**src/rtl/sram_arb_pkg.sv**
```systemverilog
// sram_arb_pkg
//   Shared definitions for the 6116 SRAM sequencer/arbiter:
//   - ADDR_W / DATA_W : SRAM address and data widths (2K x 8)
//   - CNT_W           : width of the pulse-width down-counter
//   - ST_*            : state encodings, wrapped by state_e
//   - strobe_t        : registered SRAM pin strobes
//   - strobes_for()   : pin levels that belong to each state
package sram_arb_pkg;

    localparam int ADDR_W = 11;
    localparam int DATA_W = 8;
    localparam int CNT_W  = 4;

    localparam logic [2:0] ST_IDLE     = 3'd0;
    localparam logic [2:0] ST_RD       = 3'd1;
    localparam logic [2:0] ST_WR_SETUP = 3'd2;
    localparam logic [2:0] ST_WR_PULSE = 3'd3;
    localparam logic [2:0] ST_WR_HOLD  = 3'd4;

    typedef enum logic [2:0] {
        S_IDLE     = ST_IDLE,
        S_RD       = ST_RD,
        S_WR_SETUP = ST_WR_SETUP,
        S_WR_PULSE = ST_WR_PULSE,
        S_WR_HOLD  = ST_WR_HOLD
    } state_e;

    typedef struct packed {
        logic csb;
        logic web;
        logic oeb;
        logic dq_oe;
    } strobe_t;

    // Pin levels are a pure function of the state being entered, so the
    // strobes can be registered alongside the state and never glitch.
    // OEb is only ever low in S_RD, where the pad driver is off.
    function automatic strobe_t strobes_for(input state_e st);
        strobe_t s;
        s = '{csb: 1'b1, web: 1'b1, oeb: 1'b1, dq_oe: 1'b0};
        case (st)
            S_RD:       s = '{csb: 1'b0, web: 1'b1, oeb: 1'b0, dq_oe: 1'b0};
            S_WR_SETUP: s = '{csb: 1'b0, web: 1'b1, oeb: 1'b1, dq_oe: 1'b1};
            S_WR_PULSE: s = '{csb: 1'b0, web: 1'b0, oeb: 1'b1, dq_oe: 1'b1};
            S_WR_HOLD:  s = '{csb: 1'b0, web: 1'b1, oeb: 1'b1, dq_oe: 1'b1};
            default:    s = '{csb: 1'b1, web: 1'b1, oeb: 1'b1, dq_oe: 1'b0};
        endcase
        return s;
    endfunction

endpackage

```
**src/rtl/sram_arb_grant.sv**
```systemverilog
// sram_arb_grant
//   Combinational winner select between port A and port B.
//   Ports:
//     a_req, b_req   : pending requests
//     a_ack, b_ack   : registered acks; a port acked this cycle is masked
//                      because its req is still high until it sees the ack
//     ptr_b          : (RR_ARB_EN only) 1 = B has priority on contention
//     grant_valid    : some eligible port is requesting
//     grant_b        : 1 = B wins, 0 = A wins (valid with grant_valid)
//   Build option: RR_ARB_EN selects round-robin; otherwise A has fixed priority.
module sram_arb_grant (
    input  logic a_req,
    input  logic b_req,
    input  logic a_ack,
    input  logic b_ack,
`ifdef RR_ARB_EN
    input  logic ptr_b,
`endif
    output logic grant_valid,
    output logic grant_b
);

    logic a_elig;
    logic b_elig;

    always_comb begin
        a_elig      = a_req & ~a_ack;
        b_elig      = b_req & ~b_ack;
        grant_valid = a_elig | b_elig;
`ifdef RR_ARB_EN
        grant_b     = b_elig & (~a_elig | ptr_b);
`else
        grant_b     = b_elig & ~a_elig;
`endif
    end

endmodule

```
**src/rtl/sram6116_arbiter.sv**
```systemverilog
// sram6116_arbiter
//   Two-port arbiter and cycle sequencer for a 6116-type 2K x 8 async SRAM.
//   Parameters:
//     RD_WAIT  : cycles CSb/OEb are low per read (1..15)
//     WR_PULSE : cycles WEb is low per write (1..15)
//   Ports:
//     clk, rst                 : clock; asynchronous active-high reset
//     a_* / b_*                : requester ports (req/we/addr/wdata in,
//                                ack pulse and held rdata out)
//     busy                     : transaction in progress
//     sram_csb/web/oeb, sram_a : registered SRAM pins
//     sram_dq_o, sram_dq_oe    : write data and drive enable to pad buffer
//     sram_dq_i                : read data from pad buffer
//   Build option: RR_ARB_EN enables round-robin arbitration (see sram_arb_grant).
import sram_arb_pkg::*;

module sram6116_arbiter #(
    parameter int RD_WAIT  = 2,
    parameter int WR_PULSE = 2
) (
    input  logic              clk,
    input  logic              rst,
    input  logic              a_req,
    input  logic              a_we,
    input  logic [ADDR_W-1:0] a_addr,
    input  logic [DATA_W-1:0] a_wdata,
    output logic              a_ack,
    output logic [DATA_W-1:0] a_rdata,
    input  logic              b_req,
    input  logic              b_we,
    input  logic [ADDR_W-1:0] b_addr,
    input  logic [DATA_W-1:0] b_wdata,
    output logic              b_ack,
    output logic [DATA_W-1:0] b_rdata,
    output logic              busy,
    output logic              sram_csb,
    output logic              sram_web,
    output logic              sram_oeb,
    output logic [ADDR_W-1:0] sram_a,
    output logic [DATA_W-1:0] sram_dq_o,
    output logic              sram_dq_oe,
    input  logic [DATA_W-1:0] sram_dq_i
);

    localparam logic [CNT_W-1:0] RD_CNT_INIT = CNT_W'(RD_WAIT - 1);
    localparam logic [CNT_W-1:0] WR_CNT_INIT = CNT_W'(WR_PULSE - 1);

    state_e            state_q, state_d;
    logic [CNT_W-1:0]  cnt_q, cnt_d;
    logic              sel_b_q, sel_b_d;
    strobe_t           strb_q, strb_d;
    logic [ADDR_W-1:0] addr_q, addr_d;
    logic [DATA_W-1:0] dq_o_q, dq_o_d;
    logic              a_ack_q, a_ack_d;
    logic              b_ack_q, b_ack_d;
    logic [DATA_W-1:0] a_rdata_q, a_rdata_d;
    logic [DATA_W-1:0] b_rdata_q, b_rdata_d;
    logic              grant_valid;
    logic              grant_b;
`ifdef RR_ARB_EN
    logic              ptr_b_q, ptr_b_d;
`endif

    sram_arb_grant u_grant (
        .a_req       (a_req),
        .b_req       (b_req),
        .a_ack       (a_ack_q),
        .b_ack       (b_ack_q),
`ifdef RR_ARB_EN
        .ptr_b       (ptr_b_q),
`endif
        .grant_valid (grant_valid),
        .grant_b     (grant_b)
    );

    always_comb begin
        state_d   = state_q;
        cnt_d     = cnt_q;
        sel_b_d   = sel_b_q;
        addr_d    = addr_q;
        dq_o_d    = dq_o_q;
        a_ack_d   = 1'b0;
        b_ack_d   = 1'b0;
        a_rdata_d = a_rdata_q;
        b_rdata_d = b_rdata_q;
`ifdef RR_ARB_EN
        ptr_b_d   = ptr_b_q;
`endif
        case (state_q)
            S_IDLE: begin
                if (grant_valid) begin
                    // Address and write data are latched only here, so they
                    // stay constant for the whole SRAM cycle.
                    sel_b_d = grant_b;
                    addr_d  = grant_b ? b_addr  : a_addr;
                    dq_o_d  = grant_b ? b_wdata : a_wdata;
`ifdef RR_ARB_EN
                    // Priority passes to the port that was not just granted.
                    ptr_b_d = ~grant_b;
`endif
                    if (grant_b ? b_we : a_we) begin
                        state_d = S_WR_SETUP;
                    end else begin
                        state_d = S_RD;
                        cnt_d   = RD_CNT_INIT;
                    end
                end
            end
            S_RD: begin
                if (cnt_q == '0) begin
                    if (sel_b_q) begin
                        b_rdata_d = sram_dq_i;
                        b_ack_d   = 1'b1;
                    end else begin
                        a_rdata_d = sram_dq_i;
                        a_ack_d   = 1'b1;
                    end
                    state_d = S_IDLE;
                end else begin
                    cnt_d = cnt_q - CNT_W'(1);
                end
            end
            S_WR_SETUP: begin
                state_d = S_WR_PULSE;
                cnt_d   = WR_CNT_INIT;
            end
            S_WR_PULSE: begin
                if (cnt_q == '0) begin
                    state_d = S_WR_HOLD;
                end else begin
                    cnt_d = cnt_q - CNT_W'(1);
                end
            end
            S_WR_HOLD: begin
                a_ack_d = ~sel_b_q;
                b_ack_d = sel_b_q;
                state_d = S_IDLE;
            end
            default: state_d = S_IDLE;
        endcase
        strb_d = strobes_for(state_d);
    end

    always_ff @(posedge clk or posedge rst) begin
        if (rst) begin
            state_q   <= S_IDLE;
            cnt_q     <= '0;
            sel_b_q   <= 1'b0;
            strb_q    <= '{csb: 1'b1, web: 1'b1, oeb: 1'b1, dq_oe: 1'b0};
            addr_q    <= '0;
            dq_o_q    <= '0;
            a_ack_q   <= 1'b0;
            b_ack_q   <= 1'b0;
            a_rdata_q <= '0;
            b_rdata_q <= '0;
`ifdef RR_ARB_EN
            ptr_b_q   <= 1'b0;
`endif
        end else begin
            state_q   <= state_d;
            cnt_q     <= cnt_d;
            sel_b_q   <= sel_b_d;
            strb_q    <= strb_d;
            addr_q    <= addr_d;
            dq_o_q    <= dq_o_d;
            a_ack_q   <= a_ack_d;
            b_ack_q   <= b_ack_d;
            a_rdata_q <= a_rdata_d;
            b_rdata_q <= b_rdata_d;
`ifdef RR_ARB_EN
            ptr_b_q   <= ptr_b_d;
`endif
        end
    end

    assign a_ack      = a_ack_q;
    assign b_ack      = b_ack_q;
    assign a_rdata    = a_rdata_q;
    assign b_rdata    = b_rdata_q;
    assign busy       = (state_q != S_IDLE);
    assign sram_csb   = strb_q.csb;
    assign sram_web   = strb_q.web;
    assign sram_oeb   = strb_q.oeb;
    assign sram_dq_oe = strb_q.dq_oe;
    assign sram_a     = addr_q;
    assign sram_dq_o  = dq_o_q;

endmodule

```
**config.mk**
```make
export PLATFORM = asap7
export DESIGN_NAME = sram6116_arbiter
export DESIGN_NICKNAME = d
export VERILOG_FILES = /design/src/rtl/sram_arb_pkg.sv /design/src/rtl/sram_arb_grant.sv /design/src/rtl/sram6116_arbiter.sv
export SDC_FILE = /design/constraint.sdc
export NUM_CORES = 1
export LEC_CHECK = 0
export BUFFER_PORTS_ARGS = -buffer_cell BUFx2_ASAP7_75t_R
export CORE_UTILIZATION = 50
export CORNER = WC
export CTS_CLUSTER_DIAMETER = 15
export DETAILED_ROUTE_END_ITERATION = 16
export GPL_TIMING_DRIVEN = 0
export PLACE_DENSITY_LB_ADDON = 0.08
export SYNTH_ARGS = -nofsm -noshare
export SYNTH_HDL_FRONTEND = slang
export SYNTH_SLANG_ARGS = --single-unit
export TNS_END_PERCENT = 100
```
**constraint.sdc**
```tcl
# times in ps, capacitances in fF
create_clock -name clk -period 460 [get_ports clk]
set_clock_uncertainty 10 [all_clocks]
set_input_delay 23 -clock clk [delete_from_list [all_inputs] [get_ports clk]]
set_output_delay 23 -clock clk [all_outputs]
set_load 5 [all_outputs]
```
==> results of run 1 <==
[synthesized netlist by cell type, drive strengths merged]
| library cell | n | area [um^2] |
|---|---|---|
| BUF | 18 | 1.47 |
| AO21 | 58 | 5.09 |
| INV | 50 | 2.23 |
| AO22 | 1 | 0.131 |
| OAI21 | 1 | 0.117 |
| AOI21 | 4 | 0.467 |
| AND3 | 5 | 0.554 |
| TIEHI | 1 | 0.0437 |
| NOR2 | 3 | 0.262 |
| OA211 | 2 | 0.233 |
| NAND2 | 10 | 0.875 |
| AND2 | 22 | 1.92 |
| AND4 | 2 | 0.204 |
| NOR3 | 1 | 0.160 |
| AO32 | 1 | 0.117 |
| OR3 | 6 | 0.525 |
| OR2 | 4 | 0.350 |
| DFFASRHQN | 49 | 18.6 |
| OA21 | 37 | 3.78 |
[cell families after synthesis]
group / after synthesis
compound gates: 104
buf+inv: 68
simple gates: 53
flops: 49
other cells: 1
[layer usage]
metal	track usage, %	wire length [um]
M6	0	0
M7	0	0
M5	4.04	61
M3	19.7	421
M4	3.34	84
M2	17.1	273
[placed cells by master (no fill, tap or decap), types with 2 or more instances in the layout]
cell	count
BUFx2_ASAP7_75t_R	182
AO21x1_ASAP7_75t_R	57
DFFASRHQNx1_ASAP7_75t_R	49
TIEHIx1_ASAP7_75t_R	49
INVx1_ASAP7_75t_R	48
OA21x2_ASAP7_75t_R	37
AND2x2_ASAP7_75t_R	22
NAND2x1_ASAP7_75t_R	10
OR3x1_ASAP7_75t_R	6
OR2x2_ASAP7_75t_R	4
AND3x1_ASAP7_75t_R	4
AOI21x1_ASAP7_75t_R	4
NOR2x1_ASAP7_75t_R	3
BUFx6f_ASAP7_75t_R	2
INVx4_ASAP7_75t_R	2
AND4x1_ASAP7_75t_R	2
OA211x2_ASAP7_75t_R	2
[worst max-delay path by stage]
| stage | slack, ps | end | depth (start not counted) |
|---|---|---|---|
| finish | 13 | b_rdata[4]$_DFFE_PP0P_ | 6 |
| global route | 0.5 | b_rdata[4]$_DFFE_PP0P_ | 6 |
| floorplan | 66 | a_rdata[0]$_DFFE_PP0P_ | 6 |
| CTS | 12 | b_rdata[4]$_DFFE_PP0P_ | 6 |
| global placement | 11 | sram_web$_DFF_PP1_ | 2 |
| detailed placement | 23 | b_rdata[2]$_DFFE_PP0P_ | 6 |
[layout make-up]
cell class                      instances  share of cell area, %
Tie cell                               49                   3.97
Inverter                               50                   4.16
Clock buffer                            6                  0.998
Buffer                                 18                   2.73
Sequential cell                        49                   34.4
Timing Repair Buffer                  164                   22.8
Tap cell                               62                   3.35
Multi-Input combinational cell        157                   27.4
Clock inverter                          2                  0.297
[metrics by stage]
step / power [mW] / utilization [%]
finish: 0.618 / 75.2
floorplan: 0.485 / -
CTS: 0.615 / 72.7
global route: 0.640 / 75.2
global placement: 0.558 / 66.5
detailed placement: 0.562 / 67.2
[sequential cells by signal, indices dropped and copies added (netlist names), 3 cells and up]
signal	cells
cnt_q	4
sram_a	11
a_rdata	8
sram_dq_o	8
state_q	3
b_rdata	8
[critical path, cell delays in order, from the launching register on]
cell and delay [ps]:
DFFASRHQNx1_ASAP7_75t_R 128, INVx1_ASAP7_75t_R 39, OR3x1_ASAP7_75t_R 66, NOR2x1_ASAP7_75t_R 52, BUFx3_ASAP7_75t_R 58, AO21x1_ASAP7_75t_R 35
OA21x2_ASAP7_75t_R 31
[power by group]
part           switching (mW)  leakage [nW]  internal (mW)
Combinational           0.205           391          0.175
Sequential             0.0185           122          0.170
Clock                  0.0317          10.5         0.0163
[repair_timing]
| item | 4_1_cts | 5_1_grt |
|---|---|---|
| setup endpoints to repair | 0 | 7 |
| setup buffers | 0 | 2 |
| hold buffers | 44 | 23 |
| hold endpoints to repair | 67 | 23 |
==> summary.md, run 1 <==
| Metric | Value |
|---|---|
| Die Span Y | 10.6 um |
| Wire length per cell after detailed routing | 1.51 um |
| Share of the clock period used by the worst path after layout | 97.3% |
| Row count | 31 |
| Reg2reg path depth | 6 |
| Max-cap viol count | 0 |
| Worst Setup Slack, final | 12.6 ps |
| Number of vias per cell after detailed routing | 5.80 |
| Maximum buffer depth of the clock tree | 2 |
| Worst setup slack before clock tree synthesis | 23.5 ps |
| Startpoint class of the critical path | register |
| Number of violations reported at the end of detailed-routing iteration 0 | 55 |
| Compound-Gate Fraction of Synth Area | 26.8% |
| Power Dens Cells | 11400 nW/um^2 |
| Area of all placed cells without fillers | 54.0 um^2 |
| Reg-to-reg slack, setup | 13 ps |
| Startpoint of the lowest-slack hold path | b_addr[7] |
| Unrepaired setup endpoints after global routing | false |
| Clock-pin slew reported for the worst setup and hold paths after clock tree synthesis | 70 ps |
| First-pass GRT wire length | 1320 um |
| Number of sinks on the clock net | 49 |
| Number of detailed-routing iterations run before antenna repair | 2 |
| Number of CTS-inserted buffers | 5 |
| Instance area at placement | 48.3 um^2 |
| Synthesized area | 37.1 um^2 |
| Post-synthesis simple-gate area fraction | 13.1% |
| Final GP Congestion | 0.531 |
| Layout overhead on the synthesized area | 45.6% |
| Footprint of the multi-input gates | 14.8 um^2 |
| Peak clock frequency supported by timing | 2240 MHz |
| # nets final | 546 |
| Hold Path Class | in2reg |
| Placed wire-length estimate | 591 um |
| Root buffer cell | BUFx2_ASAP7_75t_R |
| Worst r2r dst | b_rdata[4]$_DFFE_PP0P_ |
| Maximum number of pins on one net before global-route repair | 21 |
| Proportion of layout cells with a drive suffix above 1 | 52.3% |
| Required time worst endpoint | 510 ps |
| Setup crit end kind | register |
| Synth warn | 1 |
| WHS | 4.36 ps |
| Count of input and output buffers | 93 |
| Final wirelength | 841 um |
| CTS H-tree depth | 2 |
| Total negative slack | 0 ps |
| Worst Hold Path Cells | 4 |
| Area share of xor/xnor cells in the synthesized design | 0% |
| Number of unique standard cell types used by synthesis | 24 |
| Core outline area | 71.9 um^2 |
| Total die area | 113 um^2 |
| Static leakage power | 524 nW |
| Fin. Hold Viols | 0 |
| Ant. Diodes | 0 |
| Number of fill cells in the layout | 376 |
| Worst-path maximum fanout | 10 |
| Effective utilization at floorplan | 51.6% |
| Dominant combinational cell family by area after synthesis | compound AO/OA/AOI/OAI gates |
| Count of state elements after synthesis | 49 |
| Aggregate global routing overflow | 0 |
| Fraction of the yosys area taken by sequential cells | 50.1% |
| Crit Path Class | reg2reg |
| Register area | 18.6 um^2 |
| Number of standard cells in the final layout excluding fillers | 557 |
| CTS tree | done |
| Average instance area after synthesis | 0.135 um^2 |
| Setup violation total in the final timing report | 0 |
| Fin crit period | 447 ps |
| Count of final max-slew check failures | 0 |
| Total track usage | 9.05% |
| Vias in the first global route | 3180 |
| VDD IR max | 2.70 mV |
| Antenna-violating nets left | 0 |
| Worst slew slack as a fraction of its limit | 73.1% |
| Data arrival time of the critical path | 498 ps |
| Outcome | completed |
| Number of instances in the synthesized netlist | 275 |
| Top-level port count | 94 |
| Post-route DRC | 0 |
| Placed cell count | 480 |
| Latest clock arrival within the worst-skew pair | 86 ps |
| Launching point of the worst reg2reg path | state_q[1]$_DFF_PP0_ |
| Via total after detailed routing | 3229 |
| Launch point of the worst path | state_q[1]$_DFF_PP0_ |
| Adder-cell share of the synthesized area | 0% |
| Count of instances resized after the clock tree is built | 0 |
| Die width | 10.6 um |
| WHS Endpoint | sram_a[7]$_DFFE_PP0P_ |
| Slew @ Worst Pin | 86.1 ps |
Power figures use the tool's default switching activity.
==> run 2: changes to the inputs <==
Settings changed: ABC_AREA set to 1.
==> summary.md, run 2 <==
| Metric | Value |
|---|---|
| Outcome | completed |
| Count of instances resized after the clock tree is built | 0 (unchanged) |
| Crit Path Class | reg2reg |
| Most frequently used cell type in the post-synthesis netlist | INVx1_ASAP7_75t_R |
| Total die area | 113 um^2 (+0.68%) |
| Count of input and output buffers | 93 (unchanged) |
| Top cell types by occurrence after synthesis | 57 x INVx1_ASAP7_75t_R, 49 x DFFASRHQNx1_ASAP7_75t_R, 25 x AO21x1_ASAP7_75t_R, 24 x AND3x1_ASAP7_75t_R, 24 x OAI21x1_ASAP7_75t_R |
| Fraction of the yosys area taken by sequential cells | 49.6% (-0.41 points) |
| Maximum buffer depth of the clock tree | 2 (unchanged) |
| Internal power summed over all cells | 0.347 mW (-4.1%) |
| Count of state elements after synthesis | 49 (unchanged) |
| Number of vias per cell after detailed routing | 5.65 (-2.5%) |
| Synth warn | 1 (unchanged) |
| Latest clock arrival within the worst-skew pair | 84 ps (about the same) |
| Hold Path Class | in2reg |
| CP dominant cell by count | NAND2x1_ASAP7_75t_R |
| Worst Hold Path Cells | 4 (unchanged) |
| Layout overhead on the synthesized area | 47.9% |
| Leading cell type in the layout, fill and taps excluded | BUFx2_ASAP7_75t_R |
| Fraction of power consumed by combinational cells | 60.7% (-0.9 points) |
| Number of violations reported at the end of detailed-routing iteration 0 | 63 (+15%) |
| First-pass GRT wire length | 1390 um (+4.8%) |
| Largest stage delay, worst path | 121 ps (-7 ps) |
| Total track usage | 9.52% (+0.47 points) |
| Worst Setup EP | a_rdata[0]$_DFFE_PP0P_ |
| Fin. Hold Viols | 0 (unchanged) |
| Largest delay share family, worst path | simple AND/OR/NAND/NOR gates |
| Proportion of synthesized flip-flops having asynchronous set or reset | 100% (unchanged) |
| Post-route DRC | 0 (unchanged) |
| Peak clock frequency supported by timing | 2290 MHz (+2.5%) |
| Antenna-violating nets left | 0 (unchanged) |
| Switching power share of the total | 44.1% (+2.7 points) |
| Proportion of layout cells with a drive suffix above 1 | 46.9% (-5.4 points) |
| Cell types with the largest area share after synthesis | DFFASRHQNx1_ASAP7_75t_R 50%, OAI21x1_ASAP7_75t_R 7.5%, OA22x2_ASAP7_75t_R 7.4%, INVx1_ASAP7_75t_R 6.7%, AO21x1_ASAP7_75t_R 5.8% |
| Unrepaired setup endpoints after global routing | false |
| Data arrival time of the critical path | 482 ps (-16 ps) |
| Top cell type's share of synthesized area | 49.6% (-0.41 points) |
| Fraction of power consumed by sequential logic | 31.7% (+1.1 points) |
| Reg2reg path depth | 9 (+3) |
| Number of instances in the synthesized netlist | 263 (-4.4%) |
| Number of unique standard cell types used by synthesis | 19 (-21%) |
| CTS tree | done |
| Leading cell types in the layout, fill and taps excluded | 193 x BUFx2_ASAP7_75t_R, 56 x INVx1_ASAP7_75t_R, 49 x DFFASRHQNx1_ASAP7_75t_R, 49 x TIEHIx1_ASAP7_75t_R, 25 x AO21x1_ASAP7_75t_R |
| Top-level port count | 94 (unchanged) |
| Number of detailed-routing iterations run before antenna repair | 4 (+2) |
| Net switching power | 0.274 mW (+7.2%) |
| Worst r2r dst | a_rdata[0]$_DFFE_PP0P_ |
| Final wirelength | 858 um (+2.0%) |
| Wire length on M2 | 266 um (-2.6%) |
| Root buffer cell | BUFx2_ASAP7_75t_R |
| Required time worst endpoint | 506 ps (-5 ps) |
| Total negative slack | 0 ps (unchanged) |
| Clock-pin slew reported for the worst setup and hold paths after clock tree synthesis | 66 ps (-4 ps) |
| Placed wire-length estimate | 605 um (+2.3%) |
| Worst path slowest cell | DFFASRHQNx1_ASAP7_75t_R |
| Synthesized area | 37.4 um^2 (+0.82%) |
| Reg-to-reg slack, setup | 24 ps (+11 ps) |
| Count of final max-slew check failures | 0 (unchanged) |
| Number of sinks on the clock net | 49 (unchanged) |
| M3 wire length | 437 um (+3.8%) |
| Cells along the critical path | NAND2x2, NOR2x1, NAND2x1, INVx1, AND3x1, BUFx4f, BUFx6f, NAND2x1, OAI21x1 |
| Length of routed M4 wiring | 92 um (+9.5%) |
| Logic depth of the worst path, buffers included | 9 (+3) |
| Static leakage power | 520 nW (-0.71%) |
| Wire length per cell after detailed routing | 1.53 um (+1.7%) |
| Die Span Y | 10.7 um (+0.34%) |
| Maximum number of pins on one net before global-route repair | 19 (-9.5%) |
| Row count | 31 (unchanged) |
| Final GP Congestion | 0.519 (-2.3%) |
| Ant. Diodes | 0 (unchanged) |
| Aggregate global routing overflow | 0 (unchanged) |
| Vias in the first global route | 3193 (+0.41%) |
| # nets final | 548 (+0.37%) |
| Launch point of the worst path | cnt_q[0]$_DFFE_PP0P_ |
| Via total after detailed routing | 3160 (-2.1%) |
| Power Dens Cells | 11200 nW/um^2 (-1.7%) |
| Fin crit period | 436 ps (-10.9 ps) |
| Number of CTS-inserted buffers | 5 (unchanged) |
| Utilization after layout | 77.0% (+1.8 points) |
| Average instance area after synthesis | 0.142 um^2 (+5.4%) |
| Top flip-flop cell by instance count after synthesis | DFFASRHQNx1_ASAP7_75t_R |
| CTS H-tree depth | 2 (unchanged) |
| Share of the clock period used by the worst path after layout | 94.9% (-2.4 points) |
| Die width | 10.7 um (+0.34%) |
| Max-cap viol count | 0 (unchanged) |
| Setup violation total in the final timing report | 0 (unchanged) |
| Worst-path maximum fanout | 10 (unchanged) |
| VDD IR max | 2.93 mV (+8.8%) |
| Clock Power Share | 7.5% (-0.3 points) |
| Core outline area | 71.9 um^2 (unchanged) |
| Startpoint class of the critical path | register |
| Buffers plus inverters on the worst setup path | 3 (+1) |
| Number of flip-flops under the largest register name | 11 (unchanged) |
| Worst slew slack as a fraction of its limit | 57.3% (-16 points) |
| Launching point of the worst reg2reg path | cnt_q[0]$_DFFE_PP0P_ |
| Slew @ Worst Pin | 137 ps (+50.7 ps) |
| Leading area contributor after synthesis | DFFASRHQNx1_ASAP7_75t_R |
| Setup crit end kind | register |
| Startpoint of the lowest-slack hold path | a_wdata[2] |
| Effective utilization at floorplan | 52.1% (+0.43 points) |
## run 2: cell types whose count changed after synthesis, sizes merged, moves of 3 or more
cell   delta
AND2     -19
INV       +9
AO21     -33
BUF       -3
NAND2    +19
OAI21    +23
OA22     +19
NAND3     +5
OR3       -6
AND3     +19
OR2       -4
OA21     -36
## run 2: power by group through the flow
stage | Clock [mW] | Sequential [mW] | Combinational [mW]
after CTS | 0.0475 | 0.197 | 0.376
after detailed placement | 0 | 0.201 | 0.340
after global routing | 0.0503 | 0.200 | 0.396
after floorplan | 0 | 0.198 | 0.264
after global placement | 0 | 0.200 | 0.336
final | 0.0469 | 0.197 | 0.377
## run 2: worst reg2reg max path: cells and delay by family, from the launching register on
kind | cells | stage delay (ps)
flops | 1 | 121
simple gates | 5 | 157
buf+inv | 3 | 108
compound gates | 1 | 13
## run 2: repair_timing
| action | 4_1_cts | 5_1_grt |
|---|---|---|
| endpoints found under the hold margin | 51 | 12 |
| endpoints found under the setup margin | 0 | 0 |
| setup buffers | 0 | 0 |
| hold buffers | 76 | 7 |
## run 2: per-stage QoR
stage / hold slack (ps) / instances / instance area (um^2) / power, mW / worst slack, ps
finish: 5.20 / 559 / 55.3 / 0.622 / 23.5
global route: 0.320 / 559 / 55.3 / 0.646 / 5.60
CTS: 1.45 / 552 / 54.8 / 0.621 / 21.5
detailed placement: 52.6 / 468 / 48.6 / 0.540 / 31.6
global placement: 53.3 / 466 / 48.1 / 0.536 / 8.48
floorplan: 21.6 / 311 / 39.5 / 0.462 / 58.2
## run 2: how the worst min path moves through the flow
stage	to	slack (ps)
finish	sram_dq_o[2]$_DFFE_PP0P_	5
global route	sram_dq_o[1]$_DFFE_PP0P_	0.3
CTS	b_rdata[2]$_DFFE_PP0P_	1
detailed placement	b_rdata[2]$_DFFE_PP0P_	53
global placement	b_rdata[7]$_DFFE_PP0P_	53
floorplan	b_rdata[1]$_DFFE_PP0P_	22
## run 2: cells by family (layout without fill, tap and decap cells)
logic type             after synthesis  in the layout  synth area share [%]
AOI/OAI and AO/OA                   73             73                  22.3
and+or+nand+nor                     66             66                  17.3
buffers and inverters               74            260                  10.6
DFF                                 49             49                  49.6
other                                1             49                 0.117
## run 2: final cells by class
cell class / count / area [um^2]
flip-flops and latches: 49 / 18.6
fillers: 375 / 16.5
multi-input cells: 139 / 14.8
repair buffers: 178 / 13.3
inverters: 59 / 2.64
tie cells: 49 / 2.14
well taps: 62 / 1.81
plain buffers: 15 / 1.36
clock buffers: 7 / 0.612
clock inverters: 1 / 0.0729
## run 2: metal layers
| metal | track usage (%) | up-vias | share of wire [%] |
|---|---|---|---|
| M4 | 3.28 | 61 | 11 |
| M5 | 4.01 | 0 | 7.2 |
| M6 | 0 | 0 | 0 |
| M1 | - | 1251 | - |
| M3 | 20.5 | 198 | 51 |
| M7 | 0 | - | 0 |
| M2 | 18.6 | 1650 | 31 |
==> run 3: changes to the inputs <==
Clock period 460 ps to 480 ps, I/O delays scaled along.
==> summary.md, run 3 (synthesized netlist as in run 2, its figures left out) <==
| Metric | Value |
|---|---|
| Outcome | completed |
| Via total after detailed routing | 3087 (-2.3%) |
| Count of instances resized after the clock tree is built | 0 (unchanged) |
| Worst r2r dst | a_rdata[0]$_DFFE_PP0P_ |
| Worst setup slack before clock tree synthesis | 51.6 ps (+20.0 ps) |
| Layout overhead on the synthesized area | 46.9% |
| Static leakage power | 515 nW (-0.90%) |
| Final GP Congestion | 0.519 (unchanged) |
| Setup crit end kind | register |
| Fin. Hold Viols | 0 (unchanged) |
| Count of hold buffers inserted by post-cts repair | 72 (-5.3%) |
| CTS H-tree depth | 2 (unchanged) |
| Data arrival time of the critical path | 483 ps (about the same) |
| Reg-to-reg slack, setup | 43 ps (+20 ps) |
| Launch point of the worst path | cnt_q[0]$_DFFE_PP0P_ |
| Aggregate global routing overflow | 0 (unchanged) |
| CP dominant cell by count | NAND2x1_ASAP7_75t_R |
| Fraction of power consumed by combinational cells | 60.7% (about the same) |
| Peak clock frequency supported by timing | 2290 MHz (about the same) |
| Number of flip-flops under the largest register name | 11 (unchanged) |
| Worst-path maximum fanout | 10 (unchanged) |
| Total die area | 113 um^2 (unchanged) |
| Slew @ Worst Pin | 136 ps (-0.347 ps) |
| Root buffer cell | BUFx2_ASAP7_75t_R |
| Proportion of layout cells with a drive suffix above 1 | 46.3% (-0.54 points) |
| Number of detailed-routing iterations run before antenna repair | 4 (unchanged) |
| Clock-pin slew reported for the worst setup and hold paths after clock tree synthesis | 63 ps (-4 ps) |
| Wire length on M2 | 264 um (-0.75%) |
| Final wirelength | 842 um (-1.9%) |
| Placed wire-length estimate | 605 um (unchanged) |
| Hold Path Class | in2reg |
| Vias in the first global route | 3175 (-0.56%) |
| Effective utilization at floorplan | 52.1% (unchanged) |
| Number of fill cells in the layout | 375 (unchanged) |
| Worst Setup Slack, final | 43.4 ps (+19.9 ps) |
| Worst slew slack as a fraction of its limit | 57.4% (+0.11 points) |
| Row count | 31 (unchanged) |
| Number of vias per cell after detailed routing | 5.57 (-1.4%) |
| Max-cap viol count | 0 (unchanged) |
| VDD IR max | 2.80 mV (-4.4%) |
| CTS tree | done |
| Count of final max-slew check failures | 0 (unchanged) |
| Largest stage delay, worst path | 121 ps (about the same) |
| M3 wire length | 434 um (-0.69%) |
| # nets final | 543 (-0.91%) |
| Worst path slowest cell | DFFASRHQNx1_ASAP7_75t_R |
| Share of the clock period used by the worst path after layout | 91.0% (-3.9 points) |
| Maximum number of pins on one net before global-route repair | 19 (unchanged) |
| Antenna-violating nets left | 0 (unchanged) |
| Crit Path Class | reg2reg |
| Count of input and output buffers | 93 (unchanged) |
| Clock Power Share | 7.5% (about the same) |
| Leading cell type in the layout, fill and taps excluded | BUFx2_ASAP7_75t_R |
| Internal power summed over all cells | 0.332 mW (-4.3%) |
| Post-CTS setup buffers | 0 (unchanged) |
| Switching power share of the total | 44.1% (about the same) |
| Footprint of the multi-input gates | 14.8 um^2 (unchanged) |
| Required time worst endpoint | 526 ps (+20 ps) |
| Leading cell types in the layout, fill and taps excluded | 188 x BUFx2_ASAP7_75t_R, 56 x INVx1_ASAP7_75t_R, 49 x DFFASRHQNx1_ASAP7_75t_R, 49 x TIEHIx1_ASAP7_75t_R, 25 x AO21x1_ASAP7_75t_R |
| Die width | 10.7 um (unchanged) |
| Core outline area | 71.9 um^2 (unchanged) |
| Power Dens Cells | 10800 nW/um^2 (-3.7%) |
| Total negative slack | 0 ps (unchanged) |
| Number of CTS-inserted buffers | 5 (unchanged) |
| First-pass GRT wire length | 1380 um (-0.36%) |
| Ant. Diodes | 0 (unchanged) |
| Maximum buffer depth of the clock tree | 2 (unchanged) |
| Number of violations reported at the end of detailed-routing iteration 0 | 58 (-7.9%) |
| Register area | 18.6 um^2 (unchanged) |
| Latest clock arrival within the worst-skew pair | 84 ps (about the same) |
| Fraction of power consumed by sequential logic | 31.8% (about the same) |
| Post-route DRC | 0 (unchanged) |
| Number of sinks on the clock net | 49 (unchanged) |
| Worst Setup EP | a_rdata[0]$_DFFE_PP0P_ |
| Wire length per cell after detailed routing | 1.52 um (-0.98%) |
| Launching point of the worst reg2reg path | cnt_q[0]$_DFFE_PP0P_ |
| Top-level port count | 94 (unchanged) |
| Length of routed M4 wiring | 85 um (-7.6%) |
| Startpoint class of the critical path | register |
| Net switching power | 0.262 mW (-4.4%) |
| Unrepaired setup endpoints after global routing | false |
| Setup violation total in the final timing report | 0 (unchanged) |
| Die Span Y | 10.7 um (unchanged) |
| Cells along the critical path | NAND2x2, NOR2x1, NAND2x1, INVx1, AND3x1, BUFx4f, BUFx6f, NAND2x1, OAI21x1 |
| Total track usage | 9.50% (-0.019 points) |
| Reg2reg path depth | 9 (unchanged) |
| Fin crit period | 437 ps (+0.119 ps) |
## run 3: power groups by stage
| stage | sequential, mW | clock (mW) | combinational, mW |
|---|---|---|---|
| floorplan | 0.189 | 0 | 0.253 |
| global placement | 0.192 | 0 | 0.322 |
| detailed placement | 0.192 | 0 | 0.326 |
| CTS | 0.189 | 0.0455 | 0.360 |
| global route | 0.192 | 0.0482 | 0.379 |
| finish | 0.189 | 0.0447 | 0.361 |
## run 3: layout make-up
type | count | share of cell area (%)
plain buffers | 15 | 2.47
tie cells | 49 | 3.90
flip-flops and latches | 49 | 33.8
multi-input cells | 139 | 27.0
clock inverters | 1 | 0.133
well taps | 62 | 3.29
repair buffers | 173 | 23.5
clock buffers | 7 | 1.11
inverters | 59 | 4.80
## run 3: critical path: cells and delay by family (launching register included)
family	cells	cell delay (ps)
buf+inv	3	107
compound gates	1	13
simple gates	5	155
flops	1	121
## run 3: routing by layer
metal  GRT usage, %  vias to the layer above  share of wire, %
M3             20.5                      191                52
M7                0                        -                 0
M1                -                     1241                 -
M2             18.8                     1592                31
M6                0                        0                 0
M5             3.75                        0               6.9
M4             3.21                       63                10
## run 3: worst min-delay path by stage
stage                             from                       end  slack, ps  cells after the start
after detailed placement           rst    b_rdata[2]$_DFFE_PP0P_         54                      2
after global placement    sram_dq_i[7]    b_rdata[7]$_DFFE_PP0P_         54                      3
after global routing        a_wdata[1]  sram_dq_o[1]$_DFFE_PP0P_          1                      4
after CTS                          rst     sram_a[8]$_DFFE_PP0P_          2                      5
final                     sram_dq_i[6]    a_rdata[6]$_DFFE_PP0P_          7                      5
after floorplan           sram_dq_i[1]    b_rdata[1]$_DFFE_PP0P_         23                      2
## run 3: per-stage QoR
step / utilization [%] / power, mW / cell area [um^2] / hold WS [ps] / std cells
2_1_floorplan: - / 0.443 / 39.5 / 22.6 / 311
3_3_place_gp: 66.9 / 0.514 / 48.1 / 54.3 / 466
3_5_place_dp: 67.6 / 0.518 / 48.6 / 53.6 / 468
4_1_cts: 75.9 / 0.594 / 54.5 / 2.15 / 548
5_1_grt: 76.5 / 0.619 / 55.0 / 1.50 / 554
6_report: 76.5 / 0.594 / 55.0 / 6.70 / 554
